File: config.mk
export PLATFORM = asap7
export DESIGN_NAME = timer_irq_device_flat
export DESIGN_NICKNAME = d
export VERILOG_FILES = /design/src/rtl/timer_irq_device_if.sv /design/src/rtl/timer_irq_device.sv /design/src/flat_wrapper.sv
export SDC_FILE = /design/constraint.sdc
export NUM_CORES = 1
export LEC_CHECK = 0
export BUFFER_PORTS_ARGS = -buffer_cell BUFx2_ASAP7_75t_R
export CAP_MARGIN = 20
export CORE_MARGIN = 1.5
export CORE_UTILIZATION = 63
export CORNER = BC
export DETAILED_ROUTE_END_ITERATION = 10
export GPL_ROUTABILITY_DRIVEN = 0
export PLACE_DENSITY = 0.95
export SLEW_MARGIN = 20
export SYNTH_ARGS = -nofsm -noshare
export SYNTH_HDL_FRONTEND = slang
export SYNTH_SLANG_ARGS = --single-unit
File: constraint.sdc
# times in ps, capacitances in fF
create_clock -name clk -period 580 [get_ports clk]
set_input_delay 116 -clock clk [delete_from_list [all_inputs] [get_ports clk]]
set_output_delay 116 -clock clk [all_outputs]
set_load 0.5 [all_outputs]
File: src/rtl/timer_irq_device_if.sv
// ============================================================================
// Module   : timer_irq_device_if
// Brief    : Bridge-side register bus and interrupt line of the countdown timer.
// Revision : 1.0 - initial release
// ============================================================================
`default_nettype none

interface timer_irq_device_if #(
    parameter int CNT_W = 32
);
    logic [1:0]       addr;
    logic             we;
    logic [CNT_W-1:0] wdata;
    logic [CNT_W-1:0] rdata;
    logic             irq;

    modport master (output addr, output we, output wdata, input rdata, input irq);
    modport slave  (input addr, input we, input wdata, output rdata, output irq);
endinterface

`default_nettype wire

File: src/rtl/timer_irq_device.sv
// ============================================================================
// Module   : timer_irq_device
// Brief    : Memory-mapped countdown timer raising a maskable one-shot or
//            auto-reload interrupt.
// Revision : 1.0 - initial release
// ============================================================================
`default_nettype none

module timer_irq_device #(
    parameter int               CNT_W      = 32,
    parameter logic [CNT_W-1:0] PRESET_RST = '0
) (
    input  wire logic         clk,
    input  wire logic         reset,
    timer_irq_device_if.slave bus
);

    typedef enum logic [1:0] {
        S_IDLE = 2'd0,
        S_LOAD = 2'd1,
        S_CNT  = 2'd2,
        S_INT  = 2'd3
    } state_t;

    localparam logic [1:0] c_addr_ctrl   = 2'd0;
    localparam logic [1:0] c_addr_preset = 2'd1;
    localparam logic [1:0] c_addr_count  = 2'd2;
    localparam logic [1:0] c_mode_reload = 2'b01;

    state_t           r_state;
    state_t           w_state_nxt;
    logic             r_en;
    logic             w_en_nxt;
    logic [1:0]       r_mode;
    logic             r_im;
    logic             r_flag;
    logic             w_flag_nxt;
    logic [CNT_W-1:0] r_preset;
    logic [CNT_W-1:0] r_count;
    logic [CNT_W-1:0] w_count_nxt;
    logic             w_ctrl_wr;
    logic             w_preset_wr;

    assign w_ctrl_wr   = bus.we && (bus.addr == c_addr_ctrl);
    assign w_preset_wr = bus.we && (bus.addr == c_addr_preset);

    always_ff @(posedge clk) begin
        if (!reset) begin
            r_state  <= S_IDLE;
            r_en     <= 1'b0;
            r_mode   <= 2'b00;
            r_im     <= 1'b0;
            r_flag   <= 1'b0;
            r_preset <= PRESET_RST;
            r_count  <= '0;
        end else begin
            r_state <= w_state_nxt;
            r_en    <= w_en_nxt;
            r_flag  <= w_flag_nxt;
            r_count <= w_count_nxt;
            if (w_ctrl_wr) begin
                r_mode <= bus.wdata[2:1];
                r_im   <= bus.wdata[3];
            end
            if (w_preset_wr) begin
                r_preset <= bus.wdata;
            end
        end
    end

    always_comb begin
        w_state_nxt = r_state;
        w_en_nxt    = r_en;
        w_flag_nxt  = r_flag;
        w_count_nxt = r_count;
        case (r_state)
            S_IDLE: begin
                if (r_en) begin
                    w_state_nxt = S_LOAD;
                end
            end
            S_LOAD: begin
                w_count_nxt = r_preset;
                w_flag_nxt  = 1'b0;
                w_state_nxt = S_CNT;
            end
            S_CNT: begin
                if (!r_en) begin
                    w_state_nxt = S_IDLE;
                end else if (r_count > CNT_W'(1)) begin
                    w_count_nxt = r_count - CNT_W'(1);
                end else begin
                    w_count_nxt = '0;
                    w_state_nxt = S_INT;
                end
            end
            S_INT: begin
                w_flag_nxt = 1'b1;
                if (r_mode == c_mode_reload) begin
                    w_state_nxt = S_LOAD;
                end else begin
                    w_en_nxt    = 1'b0;
                    w_state_nxt = S_IDLE;
                end
            end
            default: w_state_nxt = S_IDLE;
        endcase
        // A CTRL write overrides whatever the state machine did to EN and the flag
        if (w_ctrl_wr) begin
            w_en_nxt   = bus.wdata[0];
            w_flag_nxt = 1'b0;
        end
    end

    always_comb begin
        bus.rdata = '0;
        case (bus.addr)
            c_addr_ctrl:   bus.rdata = {{(CNT_W-4){1'b0}}, r_im, r_mode, r_en};
            c_addr_preset: bus.rdata = r_preset;
            c_addr_count:  bus.rdata = r_count;
            default:       bus.rdata = '0;
        endcase
    end

    assign bus.irq = r_im & r_flag;

endmodule

`default_nettype wire

File: src/flat_wrapper.sv
// flat-port wrapper written by rule: the top's interface ports become plain ports
module timer_irq_device_flat 
#(
    parameter int               CNT_W      = 32,
    parameter logic [CNT_W-1:0] PRESET_RST = '0
)
  (clk, reset, bus_addr, bus_we, bus_wdata, bus_rdata, bus_irq);
  timer_irq_device_if #(.CNT_W(CNT_W)) bus_i ();
  input  wire logic clk;
  input  wire logic reset;
  input wire logic [$bits(bus_i.addr)-1:0] bus_addr;
  input wire logic [$bits(bus_i.we)-1:0] bus_we;
  input wire logic [$bits(bus_i.wdata)-1:0] bus_wdata;
  output wire logic [$bits(bus_i.rdata)-1:0] bus_rdata;
  output wire logic [$bits(bus_i.irq)-1:0] bus_irq;
  assign bus_i.addr = bus_addr;
  assign bus_i.we = bus_we;
  assign bus_i.wdata = bus_wdata;
  assign bus_rdata = bus_i.rdata;
  assign bus_irq = bus_i.irq;
  timer_irq_device #(.CNT_W(CNT_W), .PRESET_RST(PRESET_RST)) u_core (.clk(clk), .reset(reset), .bus(bus_i));
endmodule
---- Word level (Yosys, flattened, before mapping) ----
Cells that the tools add are included.
storage, ports and cells
  flip-flop bits (word level) ............. 71
  bits of input ports ..................... 37
  output and inout bits ................... 33
  logic and storage cells ................. 45
operators by class
  add/sub/neg operators ................... 1
  magnitude comparators ................... 1
  eq/ne operators ......................... 10
  multiplexer cells ....................... 13
  bitwise logic cells ..................... 2
  reduce and logical (&&, ||, !) cells .... 11
operators with widths
  operator                                                        count
  one-hot mux 32 bit (3 select lines)                             1
  two-way mux 32 bit                                              2
  one-hot mux 32 bit (2 select lines)                             1
  greater-than comparator 32 x 1 -> 1 bit, second input constant  1
  subtractor 32 x 1 -> 32 bit, second input constant              1
  one-hot mux 2 bit (4 select lines)                              1
  equality test 2 x 1 -> 1 bit, second input constant             3
  equality test 2 bit, second input constant                      3
  two-way mux 2 bit                                               3
  != test 2 x 1 -> 1 bit, second input constant                   3
  AND reduction 2 bit                                             3
  nonzero test 2 bit                                              3
  zero test 2 bit                                                 2
  two-way mux 1 bit                                               4
  != test 3 bit, second input constant                            1
  logical AND 1 bit                                               2
  one-hot mux 1 bit (2 select lines)                              1
  OR reduction 2 bit                                              1
  AND 1 bit                                                       1
  NOT 1 bit                                                       1

---- Longest topological paths before layout ----
Gate-level depths: netlist (run 1).
  word-level depth ........................ 4
  gate-level depth with buffers ........... 7
  mapped depth without buffers ............ 5

---- Least setup slack after synthesis (run 1) ----
No wires, ideal clock.
  path type ............................... input to output
  from .................................... in bus_addr[0]
  to ...................................... out bus_rdata[11]
  arrival ................................. 245.2 ps
  required time ........................... 464.0 ps
  slack ................................... 218.8 ps
  stages on the path ...................... 5
  path buffers ............................ 2
  path through ............................ BUFx2 -> INVx1 -> NAND2x1 -> BUFx2 -> OAI22x1
between the ends
  cells in the longest elaborated chain, start to end .. 2
  elaborated cells on any way between the ends .. 4
  classes of those cells .................. eq/ne (2); mux (1); reduce/logical (1)
ends and longest elaborated chain
  what                                         RTL line                 RTL
  start: declaration                           flat_wrapper.sv:11       input wire logic [$bits(bus_i.addr)-1:0] bus_addr;
  equality test 2 bit (tied with other cells)  timer_irq_device.sv:117  case (bus.addr)
  one-hot mux 32 bit (3 select lines) (*)      timer_irq_device.sv:117
  end: declaration                             flat_wrapper.sv:14       output wire logic [$bits(bus_i.rdata)-1:0] bus_rdata;
Mark *: on every way between the ends. The rest lies on a longest branch, timed or not.

---- Worst setup path in the final report (run 1) ----
  from .................................... in bus_addr[0]
  to ...................................... out bus_rdata[27]
The elaborated chain is that of the path after synthesis.

==> results.json, run 1 <==
{
  "netlist_area_um2": 62.8,
  "final_cell_mix": "BUFx2 (78), DFFHQNx1 (71), AO21x1 (50)",
  "pre_cts_ws_ps": 162,
  "root_buffer": "BUFx2",
  "cts_made_buffers": 9,
  "clk_path_buf_depth": 2,
  "grt_pass1_vias": 4479,
  "ctsResizeCount": 0,
  "synth-seq-area-share_pct": 33.0,
  "reg2reg_slack_ps": 238,
  "reg2reg_depth": 4,
  "rows": 36,
  "max-cap-violations": 0,
  "r2r-end": "u_core.r_count[21]",
  "fin_crit_sh_pct": 72.9,
  "hold_buffers": 0,
  "die_height_um": 13.0,
  "grt.total_usage_pct": 9.79,
  "grt_max_degree": 65,
  "final_common_cell": "BUFx2",
  "routed-via-count": 4895,
  "synthDistinctLibCells": 30,
  "rsz0062_at_grt": "false",
  "area_delta_synth_final_pct": 7.51,
  "p_per_area_mw_per_mm2": 6230,
  "yosysWarnings": 1,
  "dr.pass1.iters": 4,
  "num-nets-final": 540,
  "hold_class": "reg2reg",
  "wl_m2_um": 461,
  "period_minus_slack_ps": 423,
  "critPathCaptureType": "output port",
  "top_layer": "M5",
  "ir_drop_mv": 2.17,
  "max_freq_ghz": 2.37,
  "port-buffer-count": 69,
  "hold_viol": 0,
  "drive_above_1_share_pct": 33.3,
  "setup.worst_path.class": "in2out",
  "async_flop_share_pct": 0,
  "setup_viol": 0,
  "cp-startpoint": "bus_addr[0]",
  "cts.clk_slew.worst_paths_ps": 26,
  "n_antenna_cell": 0,
  "slew_headroom_pct": 34.9,
  "core_area_um2": 96.6,
  "avgSynthCellArea_um2": 0.134,
  "grt_pass1_wl_um": 2180,
  "maxSlewViolCount": 0,
  "fin_tns_setup_ps": 0,
  "grt.overflow.total": 0,
  "wl_m3_um": 672,
  "setup.worst_path.end": "bus_rdata[27]",
  "io_pins": 70,
  "status": "completed",
  "cts_sinks": 71,
  "postCtsSetupBuffers": 0,
  "initial_core_util_pct": 65.0,
  "regToRegStartpoint": "u_core.r_state[0]",
  "worst_pin_slew_ps": 208,
  "ys_ff_latch": 71,
  "cts_tree": "done",
  "ys.flop_type": "DFFHQNx1",
  "syn_nets": 507,
  "drtIter0Drc": 123,
  "place_area_um2": 66.2,
  "htree_num_levels": 3,
  "leakagePower_nw": 42.4,
  "m4_length_um": 175,
  "finClkSkew_ps": 4.82,
  "cp.required_ps": 464,
  "dp_hpwl_um": 964,
  "wl_um": 1360,
  "postRouteAntennaNets": 0,
  "crit_path_start_kind": "input port",
  "crit_fanout": 15,
  "die-area_um2": 168,
  "syn_inst": 470,
  "fin_ws_ps": 157,
  "viasPerCell": 8.45,
  "drc": 0,
  "worstPathArrival_ps": 307,
  "insertion_delay_ps": 48,
  "avgRoutedWirePerCell_um": 2.34,
  "die_w_um": 13.0,
  "stdcell_area_um2": 67.5,
  "holdWs_ps": 52.2
}
-- worst min path at each step --
stage,startpoint,to,slack (ps),cells past startpoint
after floorplan,u_core.r_count[3],u_core.r_count[3],47,1
after global placement,u_core.r_count[31],u_core.r_count[31],50,2
after detailed placement,u_core.r_count[31],u_core.r_count[31],50,2
after CTS,u_core.r_count[31],u_core.r_count[31],51,2
after global routing,u_core.r_count[31],u_core.r_count[31],52,2
final,u_core.r_count[31],u_core.r_count[31],52,2
-- cell families (layout without fill, tap and decap cells) --
| group | Yosys count | after routing | share of synthesized area, % |
|---|---|---|---|
| AOI/OAI and AO/OA | 187 | 187 | 36.7 |
| DFF | 71 | 71 | 33.0 |
| xor gates and xnor gates | 14 | 14 | 3.58 |
| buffers and inverters | 77 | 114 | 8.16 |
| and+or+nand+nor | 121 | 121 | 18.6 |
-- per-stage QoR --
stage / power (W) / util [%] / cells
detailed placement: 0.000318 / 68.5 / 564
finish: 0.000420 / 69.9 / 579
floorplan: 0.000303 / - / 470
global placement: 0.000316 / 68.5 / 564
global route: 0.000429 / 69.9 / 579
CTS: 0.000418 / 69.9 / 579
-- worst max-delay path, stage by stage --
cell	delay, ps
BUFx2	21
INVx1	15
NAND2x1	64
BUFx3	44
OAI22x1	15
BUFx2	18
-- sequential cells by signal, summed over array words and instances (netlist names) --
name / cells
u_core.r_count: 32
u_core.r_en: 1
u_core.r_flag: 1
u_core.r_im: 1
u_core.r_mode: 2
u_core.r_preset: 32
u_core.r_state: 2
-- power breakdown --
group          internal (W)  total (W)  switching (W)
logic             0.0000574   0.000108      0.0000504
clock network     0.0000377   0.000108      0.0000699
registers          0.000193   0.000205      0.0000115
total              0.000288   0.000420       0.000132
-- cells in the mapped netlist (3+ instances only) --
library cell	n	area, µm²
AND5x1	10	1.17
AO221x1	10	1.46
NOR2x1	5	0.437
OA21x2	11	1.12
AND2x2	8	0.700
AO21x1	50	4.37
BUFx3	6	0.525
AOI211x1	7	1.22
AND3x1	18	1.57
NAND2x1	48	4.20
OAI22x1	32	4.67
OAI21x1	3	0.350
INVx1	28	1.22
AOI221x1	8	1.63
XOR2x2	11	1.76
BUFx2	39	2.84
AND4x1	22	2.25
OA221x2	3	0.700
AOI21x1	21	2.45
XNOR2x2	3	0.481
OA211x2	40	4.67
DFFHQNx1	71	20.7
OR3x1	5	0.437
-- layer usage --
layer | vias to the layer above | GRT usage [%]
M1 | 1818 | -
M2 | 2577 | 22.0
M3 | 433 | 19.5
M4 | 67 | 3.67
M5 | 0 | 2.52
M6 | 0 | 0
M7 | - | 0
-- layout make-up --
type                            count  area [µm²]
Clock buffer                       10       0.889
Sequential cell                    71        20.7
Inverter                           28        1.22
Clock inverter                      5       0.394
Tap cell                           72        2.10
Timing Repair Buffer               71        5.21
Multi-Input combinational cell    322        36.9
Fill cell                         461        29.1
Note: power is estimated with default switching activity, not from simulation.
==> inputs of run 2 (changes only) <==
CORE_UTILIZATION = 53   (was 63)
PLACE_DENSITY = 0.88   (was 0.95)
clock period = 355 ps   (was 580 ps; I/O delays follow)
==> results.json, run 2 (synthesis gave the netlist of run 1 again) <==
{
  "status": "completed",
  "insertion_delay_ps": 48,
  "setup_viol": 0,
  "fin_tns_setup_ps": 0,
  "p_sw_w": 0.000218,
  "die_w_um": 13.9,
  "critPathMaxStageDelay_ps": 46,
  "die-area_um2": 193,
  "crit_path_start_kind": "input port",
  "period_minus_slack_ps": 286,
  "p_int_w": 0.000508,
  "drive_above_1_share_pct": 34.2,
  "hold_viol": 0,
  "maxSlewViolCount": 0,
  "htree_num_levels": 3,
  "cts_sinks": 71,
  "pwr-share-seq_pct": 46.1,
  "grt_pass1_vias": 4434,
  "slew_headroom_pct": 47.7,
  "grt_max_degree": 48,
  "fin_crit_sh_pct": 80.5,
  "cts.clk_slew.worst_paths_ps": 20,
  "worstPathArrival_ps": 215,
  "holdWs_ps": 40.8,
  "crit_chain": "BUFx2 > INVx1 > NAND2x1 > BUFx3 > OAI22x1 > BUFx2",
  "instances_no_fill": 592,
  "grt.overflow.total": 0,
  "max_freq_ghz": 3.50,
  "die_height_um": 13.9,
  "reg_top3": "u_core.r_count: 32 flops, u_core.r_preset: 32 flops",
  "root_buffer": "BUFx4",
  "viasPerCell": 8.23,
  "drc": 0,
  "postCtsSetupBuffers": 0,
  "path_common_cell": "BUFx2",
  "initial_core_util_pct": 54.9,
  "area_delta_synth_final_pct": 9.48,
  "swShare_pct": 30.1,
  "grt_pass1_wl_um": 2180,
  "num-nets-final": 546,
  "crit_family": "buffers and inverters",
  "routed-via-count": 4871,
  "final_cell_mix": "DFFHQNx1 (71), BUFx2 (69), AO21x1 (50)",
  "p_per_area_mw_per_mm2": 10600,
  "worst_pin_slew_ps": 167,
  "slowest_stage": "BUFx3",
  "crit_fanout": 28,
  "rsz0062_at_grt": "false",
  "dp_cells": 576,
  "io_pins": 70,
  "leakagePower_nw": 43.7,
  "core_area_um2": 114,
  "rows": 39,
  "finClkSkew_ps": 3.66,
  "comb_power_share_pct": 24.1,
  "port-buffer-count": 69,
  "dp_hpwl_um": 994,
  "clock_power_share_pct": 29.8,
  "setup.worst_path.class": "in2out",
  "drtIter0Drc": 166,
  "clk_path_buf_depth": 2,
  "crit_buf_inv": 4,
  "wl_um": 1400,
  "postRouteAntennaNets": 0,
  "hold_class": "in2reg",
  "crit_cells": 6,
  "reg2reg_depth": 5,
  "cp.required_ps": 284,
  "dr.pass1.iters": 4,
  "post-route-util_pct": 60.1,
  "max-cap-violations": 0,
  "ctsResizeCount": 0,
  "final_common_cell": "DFFHQNx1",
  "min_path_cells": 2,
  "grt.total_usage_pct": 8.56,
  "ir_drop_mv": 3.39,
  "critPathCaptureType": "output port",
  "n_antenna_cell": 0,
  "avgRoutedWirePerCell_um": 2.36,
  "cts_tree": "done",
  "hold_buffers": 0,
  "cts_made_buffers": 9
}
## run 2: changes by cell type in the layout (fill, tap and decap cells not counted)
| cell | change |
|---|---|
| BUFx4 | +9 |
| INVx3 | -1 |
| BUFx6f | +2 |
| BUFx2 | -9 |
| BUFx4f | +2 |
| BUFx3 | +4 |
## run 2: final cells by class
| class | instances | area, µm² |
|---|---|---|
| clock buffers | 12 | 1.39 |
| clock inverters | 4 | 0.321 |
| fillers | 569 | 45.6 |
| inverters | 28 | 1.22 |
| multi-input cells | 322 | 36.9 |
| flip-flops and latches | 71 | 20.7 |
| well taps | 78 | 2.27 |
| repair buffers | 77 | 5.85 |
## run 2: stage by stage
stage,setup slack [ps],cell area (µm²),power [W]
3_3_place_gp,77.7,67.0,0.000516
3_5_place_dp,74.5,67.0,0.000519
4_1_cts,73.2,68.7,0.000725
5_1_grt,65.8,68.7,0.000742
2_1_floorplan,83.8,62.8,0.000495
6_report,69.2,68.7,0.000727
## run 2: per-layer routing
layer | vias to the layer above | wire, µm | global-route usage [%]
M2 | 2629 | 483 | 18.2
M7 | - | 0 | 0
M5 | 2 | 54 | 3.23
M1 | 1831 | - | -
M4 | 58 | 137 | 2.58
M3 | 351 | 722 | 17.6
M6 | 0 | 0 | 0
## run 2: final timing paths
kind | end | slack, ps | start
worst max-delay path | bus_rdata[16] | 69 | bus_addr[0]
worst min-delay path | u_core.r_preset[9] | 41 | bus_wdata[9]
worst max register to register | u_core.r_count[7] | 107 | u_core.r_count[4]
worst min register to register | u_core.r_count[31] | 51 | u_core.r_count[31]
## run 2: power by group through the flow
stage / Clock, W / Combinational (W) / Sequential (W)
after global routing: 0.000225 / 0.000181 / 0.000336
after detailed placement: 0 / 0.000173 / 0.000346
after CTS: 0.000216 / 0.000174 / 0.000335
final: 0.000217 / 0.000175 / 0.000335
after floorplan: 0 / 0.000155 / 0.000340
after global placement: 0 / 0.000170 / 0.000346
## run 2: worst reg2reg max path, delay by kind of cell (launching register included)
kind,cells,stage delay (ps)
DFF,1,61
and+or+nand+nor,2,79
AOI/OAI and AO/OA,3,102
==> inputs of run 3 (changes only) <==
clock period = 240 ps   (was 355 ps; I/O delays follow)
==> results.json, run 3 (synthesis gave the netlist of run 1 again) <==
{
  "rsz0062_at_grt": "false",
  "totalPowerFinal_w": 0.00113,
  "die-area_um2": 193,
  "multiInputGateArea_um2": 36.9,
  "postRouteAntennaNets": 0,
  "leakagePower_nw": 47.4,
  "slew_headroom_pct": 68.8,
  "insertion_delay_ps": 48,
  "grt.total_usage_pct": 9.03,
  "viasPerCell": 8.23,
  "ctsResizeCount": 0,
  "maxSlewViolCount": 0,
  "dr.pass1.iters": 4,
  "hold_buffers": 0,
  "instances_no_fill": 614,
  "finClkSkew_ps": 2.92,
  "routed-via-count": 5055,
  "p_per_area_mw_per_mm2": 15900,
  "hold_class": "in2reg",
  "worstPathArrival_ps": 172,
  "critPathCaptureType": "output port",
  "max_freq_ghz": 4.55,
  "worst_pin_slew_ps": 99.8,
  "drtIter0Drc": 211,
  "fin_crit_sh_pct": 91.5,
  "cp.required_ps": 192,
  "holdWs_ps": 18.2,
  "regToRegStartpoint": "u_core.r_count[2]",
  "dp_hpwl_um": 1050,
  "cts.clk_slew.worst_paths_ps": 19,
  "grt_pass1_vias": 4648,
  "max-cap-violations": 0,
  "fill_cells": 543,
  "cts_made_buffers": 9,
  "seq_area_um2": 20.7,
  "postCtsSetupBuffers": 0,
  "wl_um": 1450,
  "setup.worst_path.end": "bus_rdata[17]",
  "crit_path_start_kind": "input port",
  "final_cell_mix": "DFFHQNx1 (71), BUFx2 (70), AO21x1 (50)",
  "io_pins": 70,
  "rows": 39,
  "n_antenna_cell": 0,
  "reg_top3": "u_core.r_count: 32 flops, u_core.r_preset: 32 flops",
  "port-buffer-count": 69,
  "avgRoutedWirePerCell_um": 2.35,
  "reg2reg_slack_ps": 26,
  "r2r-end": "u_core.r_count[27]",
  "dp_cells": 598,
  "die_w_um": 13.9,
  "drive_above_1_share_pct": 36.9,
  "cts_sinks": 71,
  "fin_tns_setup_ps": 0,
  "cp-startpoint": "bus_addr[0]",
  "reg2reg_depth": 6,
  "status": "completed",
  "root_buffer": "BUFx4",
  "clk_path_buf_depth": 2,
  "period_minus_slack_ps": 220,
  "htree_num_levels": 3,
  "grt_max_degree": 48,
  "core_area_um2": 114,
  "hold_viol": 0,
  "initial_core_util_pct": 54.9,
  "area_delta_synth_final_pct": 13.2,
  "pre_cts_ws_ps": 25.1,
  "die_height_um": 13.9,
  "setup.worst_path.class": "in2out",
  "drc": 0,
  "fin_ws_ps": 20.3,
  "setup_viol": 0,
  "final_common_cell": "DFFHQNx1",
  "crit_fanout": 28,
  "grt.overflow.total": 0,
  "cts_tree": "done",
  "grt_pass1_wl_um": 2310,
  "ir_drop_mv": 7.40,
  "num-nets-final": 568
}
==> run 3: changes by cell type in the layout (fill, tap and decap cells not counted) <==
cell / delta
BUFx2: +1
BUFx24: +1
BUFx3: +20
BUFx4f: -1
BUFx6f: +2
INVx3: -1
==> run 3: per-layer routing <==
layer / vias to the layer above / wire, µm / track usage [%]
M7: - / 0 / 0
M4: 90 / 168 / 3.09
M1: 1875 / - / -
M2: 2662 / 501 / 19.7
M6: 0 / 0 / 0
M5: 0 / 68 / 3.38
M3: 428 / 706 / 17.9
==> run 3: stage by stage <==
step / util [%] / area (µm²)
floorplan: - / 62.8
global placement: 60.4 / 69.0
detailed placement: 60.4 / 69.0
CTS: 62.2 / 71.1
global route: 62.2 / 71.1
finish: 62.2 / 71.1
==> run 3: worst min-delay path by stage <==
| stage | startpoint | end | slack [ps] | cells past startpoint |
|---|---|---|---|---|
| floorplan | u_core.r_count[3] | u_core.r_count[3] | 47 | 1 |
| global placement | u_core.r_count[31] | u_core.r_count[31] | 50 | 2 |
| detailed placement | u_core.r_count[31] | u_core.r_count[31] | 50 | 2 |
| CTS | bus_wdata[4] | u_core.r_preset[4] | 18 | 2 |
| global route | bus_wdata[4] | u_core.r_preset[4] | 16 | 2 |
| finish | bus_wdata[12] | u_core.r_preset[12] | 18 | 2 |
==> run 3: final cells by class <==
type	count	share of cell area [%]
Sequential cell	71	29.1
Clock inverter	3	0.349
Inverter	28	1.72
Multi-Input combinational cell	322	52.0
Tap cell	78	3.20
Clock buffer	13	2.50
Timing Repair Buffer	99	11.1
==> run 3: power breakdown <==
group | total (W) | internal, W | switching (W)
sequential | 0.000491 | 0.000468 | 0.0000236
combinational | 0.000271 | 0.000142 | 0.000129
clock | 0.000367 | 0.000195 | 0.000172
total | 0.00113 | 0.000805 | 0.000325
==> run 3: worst max-delay path: stages <==
cell and delay, ps:
BUFx2 21, INVx1 16, NAND2x1 15, BUFx6f 26, OAI22x1 15, BUFx2 17
